--- src/rtl/fft_seq_control.sv ---
// Multi-stage radix-2 FFT sequencer: walks every stage over four banks,
// issuing reads, mux selects and twiddle indices, with a delayed write side.
module fft_seq_control #(
  parameter int unsigned NUMSTAGES = 5,
  parameter int unsigned PIPE      = 2
) (
  input  logic                         clk,
  input  logic                         rst,
  input  logic                         start,
  input  logic                         inverse,
  input  logic                         hold,
  output logic                         busy,
  output logic                         done,
  output logic                         stage_done,
  output logic [3:0]                   stage_num,
  output logic                         conj_en,
  output logic                         rd_en,
  output logic [4*(NUMSTAGES-2)-1:0]   rd_addr,
  output logic                         wr_en,
  output logic [4*(NUMSTAGES-2)-1:0]   wr_addr,
  output logic                         m0_s,
  output logic [1:0]                   m1_s,
  output logic                         m2_s,
  output logic                         m3_s,
  output logic [NUMSTAGES-2:0]         tw_idx
);

  localparam int unsigned W   = NUMSTAGES - 2;
  localparam int unsigned TWW = NUMSTAGES - 1;
  localparam int unsigned DW  = W + 2;
  localparam int unsigned DCW = (PIPE > 1) ? $clog2(PIPE) : 1;

  typedef enum logic [1:0] {S_IDLE, S_READ, S_DRAIN, S_DONE} state_t;

  state_t          r_state;
  state_t          w_next;
  logic [W-1:0]    r_cnt;
  logic [DCW-1:0]  r_drain;
  logic [3:0]      r_stage;
  logic            r_conj;
  logic [DW-1:0]   r_dly [PIPE];

  logic            w_act;
  logic            w_go;
  logic            w_last_cnt;
  logic            w_last_drain;
  logic            w_last_stage;
  logic [W-1:0]    w_r;
  logic            w_m0;
  logic [TWW-1:0]  w_tw;
  logic [DW-1:0]   w_dly_out;

  assign w_act        = (r_state == S_READ) || (r_state == S_DRAIN);
  assign w_go         = w_act && !hold;
  assign w_last_cnt   = (r_cnt == '1);
  assign w_last_drain = (r_drain == DCW'(PIPE - 1));
  assign w_last_stage = (r_stage == 4'(NUMSTAGES - 1));
  assign w_dly_out    = r_dly[PIPE-1];

  // Variable rotate / bit-select / shift amounts are unrolled over the
  // stage number so every select is a constant index.
  always_comb begin
    w_r  = '0;
    w_m0 = 1'b0;
    w_tw = '0;
    for (int unsigned k = 0; k < W; k++) begin
      if ((32'(r_stage) % W) == k)
        w_r = W'(({r_cnt, r_cnt} << k) >> W);
    end
    for (int unsigned b = 0; b < W; b++) begin
      if (32'(r_stage) == b + 2)
        w_m0 = r_cnt[b];
    end
    for (int unsigned k = 0; k < NUMSTAGES; k++) begin
      if (32'(r_stage) == k)
        w_tw = TWW'({1'b0, r_cnt & W'((32'd1 << k) - 32'd1)} << (NUMSTAGES - 1 - k));
    end
  end

  always_ff @(posedge clk or posedge rst) begin
    if (rst) r_state <= S_IDLE;
    else     r_state <= w_next;
  end

  always_comb begin
    w_next     = r_state;
    busy       = 1'b1;
    done       = 1'b0;
    rd_en      = 1'b0;
    stage_done = 1'b0;
    case (r_state)
      S_IDLE: begin
        busy = 1'b0;
        if (start) w_next = S_READ;
      end
      S_READ: begin
        rd_en = !hold;
        if (!hold && w_last_cnt) w_next = S_DRAIN;
      end
      S_DRAIN: begin
        if (!hold && w_last_drain) begin
          stage_done = 1'b1;
          w_next     = w_last_stage ? S_DONE : S_READ;
        end
      end
      S_DONE: begin
        done   = 1'b1;
        w_next = S_IDLE;
      end
      default: w_next = S_IDLE;
    endcase
  end

  always_ff @(posedge clk or posedge rst) begin
    if (rst) begin
      r_cnt   <= '0;
      r_drain <= '0;
      r_stage <= '0;
      r_conj  <= 1'b0;
      for (int unsigned i = 0; i < PIPE; i++) r_dly[i] <= '0;
    end else begin
      if (r_state == S_IDLE && start) begin
        r_cnt   <= '0;
        r_drain <= '0;
        r_stage <= '0;
        r_conj  <= inverse;
      end
      if (w_go) begin
        for (int unsigned i = PIPE - 1; i > 0; i--) r_dly[i] <= r_dly[i-1];
        r_dly[0] <= (r_state == S_READ) ? {1'b1, w_r, w_m0} : '0;
        if (r_state == S_READ) begin
          r_cnt <= r_cnt + 1'b1;
        end else if (w_last_drain) begin
          r_drain <= '0;
          if (!w_last_stage) r_stage <= r_stage + 1'b1;
        end else begin
          r_drain <= r_drain + 1'b1;
        end
      end
    end
  end

  assign stage_num = r_stage;
  assign conj_en   = r_conj;
  assign rd_addr   = w_act ? {4{w_r}} : '0;
  assign m0_s      = w_act & w_m0;
  assign m1_s      = !w_act ? 2'd0 : (r_stage == 4'd0) ? 2'd0 : (r_stage == 4'd1) ? 2'd1 : 2'd2;
  assign tw_idx    = w_act ? w_tw : '0;
  assign wr_en     = w_go && w_dly_out[DW-1];
  assign wr_addr   = w_act ? {4{w_dly_out[W:1]}} : '0;
  assign m2_s      = w_act & w_dly_out[0];
  assign m3_s      = w_act & w_dly_out[0];

endmodule

--- config.mk ---
export PLATFORM = asap7
export DESIGN_NAME = fft_seq_control
export DESIGN_NICKNAME = d
export VERILOG_FILES = /design/src/rtl/fft_seq_control.sv
export SDC_FILE = /design/constraint.sdc
export NUM_CORES = 1
export LEC_CHECK = 0
export BUFFER_PORTS_ARGS = -buffer_cell BUFx2_ASAP7_75t_R
export CORE_MARGIN = 1.2
export CORE_UTILIZATION = 35
export CORNER = TC
export DETAILED_ROUTE_END_ITERATION = 8
export GPL_ROUTABILITY_DRIVEN = 0
export MAX_ROUTING_LAYER = M5
export PLACE_DENSITY = 0.64
export SYNTH_ARGS = -nofsm -noshare
export SYNTH_HDL_FRONTEND = slang
export SYNTH_SLANG_ARGS = --single-unit
--- constraint.sdc ---
# times in ps, capacitances in fF
create_clock -name clk -period 500 [get_ports clk]
set_clock_uncertainty 20 [all_clocks]
set_input_delay 150 -clock clk [delete_from_list [all_inputs] [get_ports clk]]
set_output_delay 150 -clock clk [all_outputs]
set_load 10 [all_outputs]
; ---- After elaboration in Yosys (flattened, before gate mapping)
; Index checks and enable logic that the tools add are counted.
[word_totals]
latch_bits = 0
register_bits = 21
in_bits = 5
romBits = 0
ramBits = 0
n_memories = 0
[op_classes]
magnitude_cmp = 0
reduce_logical = 11
n_shift = 0
add_sub_neg = 3
multipliers = 0
muxes = 39
div = 1
eq_ne = 13
bitwise = 2
[ops]
columns = operator, count
row1 = 4-bit two-way mux, 10
row2 = "32-bit by 1-bit == test with 1-bit output, second input constant", 1
row3 = "32-bit by 2-bit == test with 1-bit output, second input constant", 1
row4 = 32-bit logical NOT, 1
row5 = "4-bit by 2-bit modulo with 32-bit output, second input constant", 1
row6 = 12-bit two-way mux, 2
row7 = 3-bit two-way mux, 6
row8 = 2-bit two-way mux, 7
row9 = 1-bit two-way mux, 12
row10 = "4-bit by 2-bit == test with 1-bit output, second input constant", 2
row11 = 2-bit case mux with 4 select lines, 1
row12 = 1-bit logical AND, 5
row13 = 5-bit two-way mux, 1
row14 = "4-bit by 1-bit adder with 4-bit output, second input constant", 1
row15 = "2-bit == test, second input constant", 2
row16 = "4-bit by 1-bit == test with 1-bit output, second input constant", 1
row17 = "4-bit by 3-bit == test with 1-bit output, second input constant", 1
row18 = 4-bit logical NOT, 1
row19 = "2-bit by 1-bit != test with 1-bit output, second input constant", 2
row20 = "3-bit by 1-bit adder with 3-bit output, second input constant", 1
row21 = "3-bit == test, second input constant", 1
row22 = 3-bit AND reduction, 1
row23 = 1-bit bitwise AND, 2
row24 = "2-bit by 1-bit == test with 1-bit output, second input constant", 1
row25 = other kinds (5), 5

; ---- Longest topological paths before layout
; Gate-level depths: netlist of the first run.
[logic_depth]
word_depth = 7
mapped_depth = 8

; ---- Least setup slack after synthesis of the first run
; No wires, ideal clock.
[synth_path]
path_kind = register to output
from = register r_stage[3], in the netlist stage_num[3]
to = output rd_addr[11]
stages_incl_launch_ff = 7
required_time_ps = 330.0
path_buffers = 1
path_slack_ps = -25.5
arrival_ps = 355.5
path_cell_list = DFFASRHQNx1 > INVx1 > OR4x1 > OA211x2 > AO221x1 > AOI21x1 > BUFx2
[synth_via]
elab_chain_len = 6
word_cells_on_any_way = 8
cone_classes = div (1) / eq/ne (2) / mux (4) / reduce/logical (1)
[synth_rtl]
columns = element, line
row1 = "start, declared", 39  ; logic [3:0] r_stage;
row2 = "start signal, assigned", 135  ; if (!w_last_stage) r_stage <= r_stage + 1'b1;
row3 = 4-bit by 2-bit modulo with 32-bit output *, 67  ; if ((32'(r_stage) % W) == k)
row4 = 32-bit logical NOT, 67
row5 = 3-bit two-way mux (2 in a row), 67
row6 = 3-bit two-way mux *, 67
row7 = 12-bit two-way mux *, 145  ; assign rd_addr = w_act ? {4{w_r}} : '0;
row8 = "end, declared", 18  ; output logic [4*(NUMSTAGES-2)-1:0] rd_addr,
; Mark *: on every way between the ends. The rest lies on a longest branch, timed or not.

; ---- Worst setup path in the final report of the first run
[layout_path]
from = register r_stage[1], in the netlist stage_num[1]
to = output rd_addr[11]
; Same word-level chain as after synthesis.

==> results of run 1 <==
## synthesized netlist by cell type
master and n:
BUFx3 6, AO221x1 5, NAND2x1 12, OR5x1 1
OA21x2 7, XNOR2x2 1, BUFx6f 3, AND2x4 1
BUFx2 25, AO32x1 3, OR3x1 3, AND2x2 8
AND3x1 15, OAI21x1 1, DFFASRHQNx1 21, OA211x2 9
OAI22x1 2, AOI21x1 8, AND4x1 3, AO22x1 1
BUFx4f 1, XOR2x2 3, INVx1 15, AO21x1 22
TIEHIx1 1, INVx3 1, OR2x2 4, NOR2x1 17
OR3x2 1, OA31x2 1, INVx2 4, OR4x1 3
OA22x2 2
## power breakdown
group | switching, mW | internal, mW | total (mW)
logic | 0.276 | 0.130 | 0.406
registers | 0.0168 | 0.0651 | 0.0819
clock network | 0.0161 | 0.0146 | 0.0307
total | 0.309 | 0.210 | 0.519
## worst max-delay path, stage by stage, from the launching register on
cell and delay, ps:
DFFASRHQNx1 79, BUFx3 28, XOR2x2 28, OR2x2 23, AO32x2 43, OR2x2 28
AOI21x1 28, BUFx6f 32
## state kept, by name, summed over array words and instances, names as in the netlist
name,count
r_drain,1
r_dly,5
r_cnt,3
r_state,2
w_dly_out,5
stage_num,4
conj_en,1
## routing by layer
metal	track usage (%)	routed length, um	up-vias
M7	-	0	-
M6	-	0	0
M5	0.9288	12	0
M4	1.496	41	19
M3	11.09	263	132
M2	13.75	243	1144
M1	-	-	814
## cell type report
type                       count  area share (%)
multi-input combinational    133           41.37
sequential                    21           24.11
timing repair buffer          79           22.16
tap                           60           5.298
inverter                      20           3.002
tie                           21           2.781
clock buffer                   4           1.280
## cells by family after synthesis
group | Yosys count
simple gates | 68
compound gates | 61
buf+inv | 55
flops | 21
xor+xnor | 4
other cells | 1
## how the worst max path moves through the flow
| stage | startpoint | endpoint | slack, ps | cells after the start |
|---|---|---|---|---|
| floorplan | stage_num[3] | rd_addr[11] | -6 | 7 |
| global placement | hold | stage_done | 25 | 5 |
| detailed placement | hold | stage_done | 24 | 5 |
| CTS | stage_num[2] | rd_addr[8] | -11 | 7 |
| global route | stage_num[1] | rd_addr[11] | -22 | 7 |
| finish | stage_num[1] | rd_addr[11] | -9 | 7 |
## repair_timing
item                       CTS  global route
setup endpoints to repair   12            15
gates resized for setup     32            12
hold buffers                 0             0
setup buffers                9             8
pin swaps                    5             3
cloned                       2             0
==> results.cfg, run 1 <==
[cts]
clkTransAtPathRegs_ps = 39
cts_tree = done
cts_max_path_buffers = 2
clkSinkCount = 21
cts_buffers = 3
clk_latency_ps = 49
cts_root_buf = BUFx2
htree_levels = 1

[logic_synthesis]
synth_area_leader_cell = DFFASRHQNx1
yosys.area_share.adder_pct = 0
synth.area.top_cells = DFFASRHQNx1, AO21x1, BUFx2, NOR2x1, AND3x1
ys_seq_area_share_pct = 31.34
synth_xor_area_share_pct = 2.526
synth-simple-area-share_pct = 24.17
avgSynthCellArea_um2 = 0.1209
netlist_area_um2 = 25.40
synth_top_area_share_pct = 31.34
synth_comb_area_leader = compound AO/OA/AOI/OAI gates
synthCells = 210
synth_compound_area_share_pct = 26.58
yosysWarnings = 1
synth_cell_types = 33
ys_ff_latch = 21

[floorplan]
chipHeight_um = 10.92
rows = 30
dieArea_um2 = 119.2
core_um2 = 68.23
dieWidth_um = 10.92
start_util_pct = 37.22
io_pins = 48

[worst_hold_path]
whs_endpoint = w_dly_out[2]
hp-class = flip-flop to flip-flop
hold_depth = 1
hold_start = w_dly_out[2]

[place]
dpl_cell_area_um2 = 29.76
dp.final_hpwl_um = 430.4
portBuffers = 47
dp_slack_ps = 23.93
dp_cells = 315

[grt]
grt_overflow = 0
track_usage_pct = 7.341
grt_max_degree = 22
grt_pass1_wl_um = 900
grt_pass1_vias = 1918

[critical_path]
rr_startpoint = stage_num[1]
worstPathArrival_ps = 339
crit_fanout = 4
criticalPathCategory = flip-flop to output pin
worstRegToRegCells = 8
endpoint_kind = output pin
reg2reg_slack_ps = 183
critPathRequiredTime_ps = 330
critPathLaunchType = flip-flop
r2r_end = r_dly[8]

[finish]
diodes = 0
multi_input_area_um2 = 13.66
nFillCells = 372
layout_commonest_cell = BUFx2
area_growth_pct = 30.02
drive_gt1_share_pct = 46.40
design_area_um2 = 33.02
instances_no_fill = 338
fin_util_pct = 48.40
seq_area_um2 = 7.961
nets = 284
final_cell_mix = BUFx2, BUFx3, AO21x1, DFFASRHQNx1, TIEHIx1

[sta]
worst_pin_slew_ps = 180.5
post-route-period-util_pct = 101.9
hold_viol = 0
hold_ws_ps = 36.90
min_period_ps = 509.3
maxSlewHeadroom_pct = 43.59
worst_slack_ps = -9.325
rsz0062_at_grt = true
finalSetupTns_ps = -40.61
setup_violations = 8
drv_slew = 0
timing.fmax_ghz = 1.963

[status]
status = complete, but fails checks
violations = negative setup slack

[power]
power.leakage_nw = 31.36
powerDensity_mw_per_mm2 = 15700
peakVddDrop_uv = 4140
power_mw = 0.5186

[route]
drtPass1Iterations = 2
vias_per_cell = 6.240
drc = 0
num_vias = 2109
wl_um = 561
drt_iter0_markers = 52
antenna_left = 0
wire_per_inst_um = 1.660

[run]
cap_violations = 0
Power figures use the tool's default switching activity.
==> run 2: changes to the inputs <==
Settings changed: PLACE_DENSITY 0.64 to 0.65.
==> run 2 against run 1 <==
  * The run still ends with negative setup slack unresolved
  * Fmax fell by 0.63%
  * Sequential power fell by 3.9%
  * Clock power about the same
  * Via count fell by 2.4%
  * Die area unchanged
  * Count of clock-buffer cells in the layout unchanged
==> results.cfg, run 2 (synthesis gave the netlist of run 1 again) <==
[route]
vias_per_cell = 6.180
drtPass1Iterations = 3
wl_m4_um = 36
wl_um = 555
drt_iter0_markers = 73
drc = 0
num_vias = 2058
wire_per_inst_um = 1.667
wl_m2_um = 237
wl_m3_um = 268
antenna_left = 0

[power]
powerDensity_mw_per_mm2 = 15910
peakVddDrop_uv = 4656
power_mw = 0.5207
power.leakage_nw = 30.54

[sta]
min_period_ps = 512.6
hold_viol = 0
drv_slew = 0
rsz0062_at_grt = true
worst_slack_ps = -12.57
setup_violations = 4
timing.fmax_ghz = 1.951
post-route-period-util_pct = 102.5
maxSlewHeadroom_pct = 42.65
worst_pin_slew_ps = 183.5
hold_ws_ps = 37.11

[place]
dp.final_hpwl_um = 427.3
portBuffers = 47

[critical_path]
crit_fanout = 5
critPathRequiredTime_ps = 330
worstPathArrival_ps = 343
criticalPathCategory = flip-flop to output pin
critPathLaunchType = flip-flop
endpoint_kind = output pin

[finish]
nFillCells = 368
diodes = 0
area_growth_pct = 28.82
final_cell_mix = BUFx2, BUFx3, AO21x1, DFFASRHQNx1, TIEHIx1
layout_commonest_cell = BUFx2
nets = 279
drive_gt1_share_pct = 45.79

[floorplan]
start_util_pct = 37.22
io_pins = 48
dieArea_um2 = 119.2
core_um2 = 68.23
rows = 30
dieWidth_um = 10.92
chipHeight_um = 10.92

[run]
cap_violations = 0

[cts]
cts_tree = done
cts_hold_buf = 0
cts_buffers = 3
clkTransAtPathRegs_ps = 39
cts_max_path_buffers = 2
htree_levels = 1
clkSinkCount = 21
clk_latency_ps = 48
cts_root_buf = BUFx2

[grt]
grt_overflow = 0
grt_pass1_vias = 1903
track_usage_pct = 7.251
grt_max_degree = 22
grt_pass1_wl_um = 896

[worst_hold_path]
hp-class = flip-flop to flip-flop

[status]
violations = negative setup slack
status = complete, but fails checks
-- run 2: changes by cell type in the layout (fill, tap and decap cells not counted), sizes merged --
cell	delta
BUF	-5
-- run 2: area by class of cell --
type	instances	area [um^2]	area share [%]
Multi-Input combinational cell	133	13.68	41.80
Sequential cell	21	7.961	24.33
Timing Repair Buffer	74	6.984	21.35
Tap cell	60	1.750	5.348
Inverter	20	1.006	3.075
Tie cell	21	0.9185	2.807
Clock buffer	4	0.4228	1.292
-- run 2: power by group --
group | leakage (nW) | switching, mW | internal [mW]
clock network | 0.512 | 0.0160 | 0.0146
logic | 26.5 | 0.279 | 0.132
registers | 3.54 | 0.0136 | 0.0651
-- run 2: metal layers --
layer,track usage (%),part of all wire [%],vias to the layer above
M4,1.828,6.5,19
M3,10.88,48,95
M1,-,-,804
M5,0.8944,2.2,0
M2,13.37,43,1140
M7,-,0,-
M6,-,0,0
-- run 2: worst max-delay path, cell delays in order (launching register included) --
cell and delay [ps]:
DFFASRHQNx1 87, BUFx3 34, OR4x1 35, OA211x2 36
AO221x1 35, AOI21x1 32, BUFx6f 33
-- run 2: repair_timing --
action / CTS / global route
setup buffers: 8 / 6
pin swaps: 4 / 6
gates resized for setup: 29 / 21
endpoints found under the setup margin: 12 / 15
-- run 2: worst paths after layout --
| kind | from | to | slack (ps) | cells past startpoint |
|---|---|---|---|---|
| max in group asynchronous | rst | stage_num[0] | 306 | 2 |
| max reg2reg | stage_num[1] | r_dly[8] | 200 | 6 |
| max | stage_num[1] | rd_addr[8] | -13 | 6 |
| min | w_dly_out[3] | w_dly_out[3] | 37 | 1 |
| min reg2reg | w_dly_out[3] | w_dly_out[3] | 37 | 1 |
| min in group asynchronous | rst | w_dly_out[3] | 120 | 2 |
-- run 2: per-stage QoR --
stage / setup slack (ps) / area (um^2) / setup TNS [ps] / instances / utilization, %
final: -12.57 / 32.72 / -49.78 / 333 / 47.95
after global placement: 24.22 / 29.76 / 0 / 315 / 43.61
after detailed placement: 22.72 / 29.76 / 0 / 315 / 43.61
after floorplan: -5.978 / 26.29 / -17.94 / 230 / -
after global routing: -24.68 / 32.72 / -155.3 / 333 / 47.95
after CTS: -12.28 / 31.61 / -52.61 / 327 / 46.32
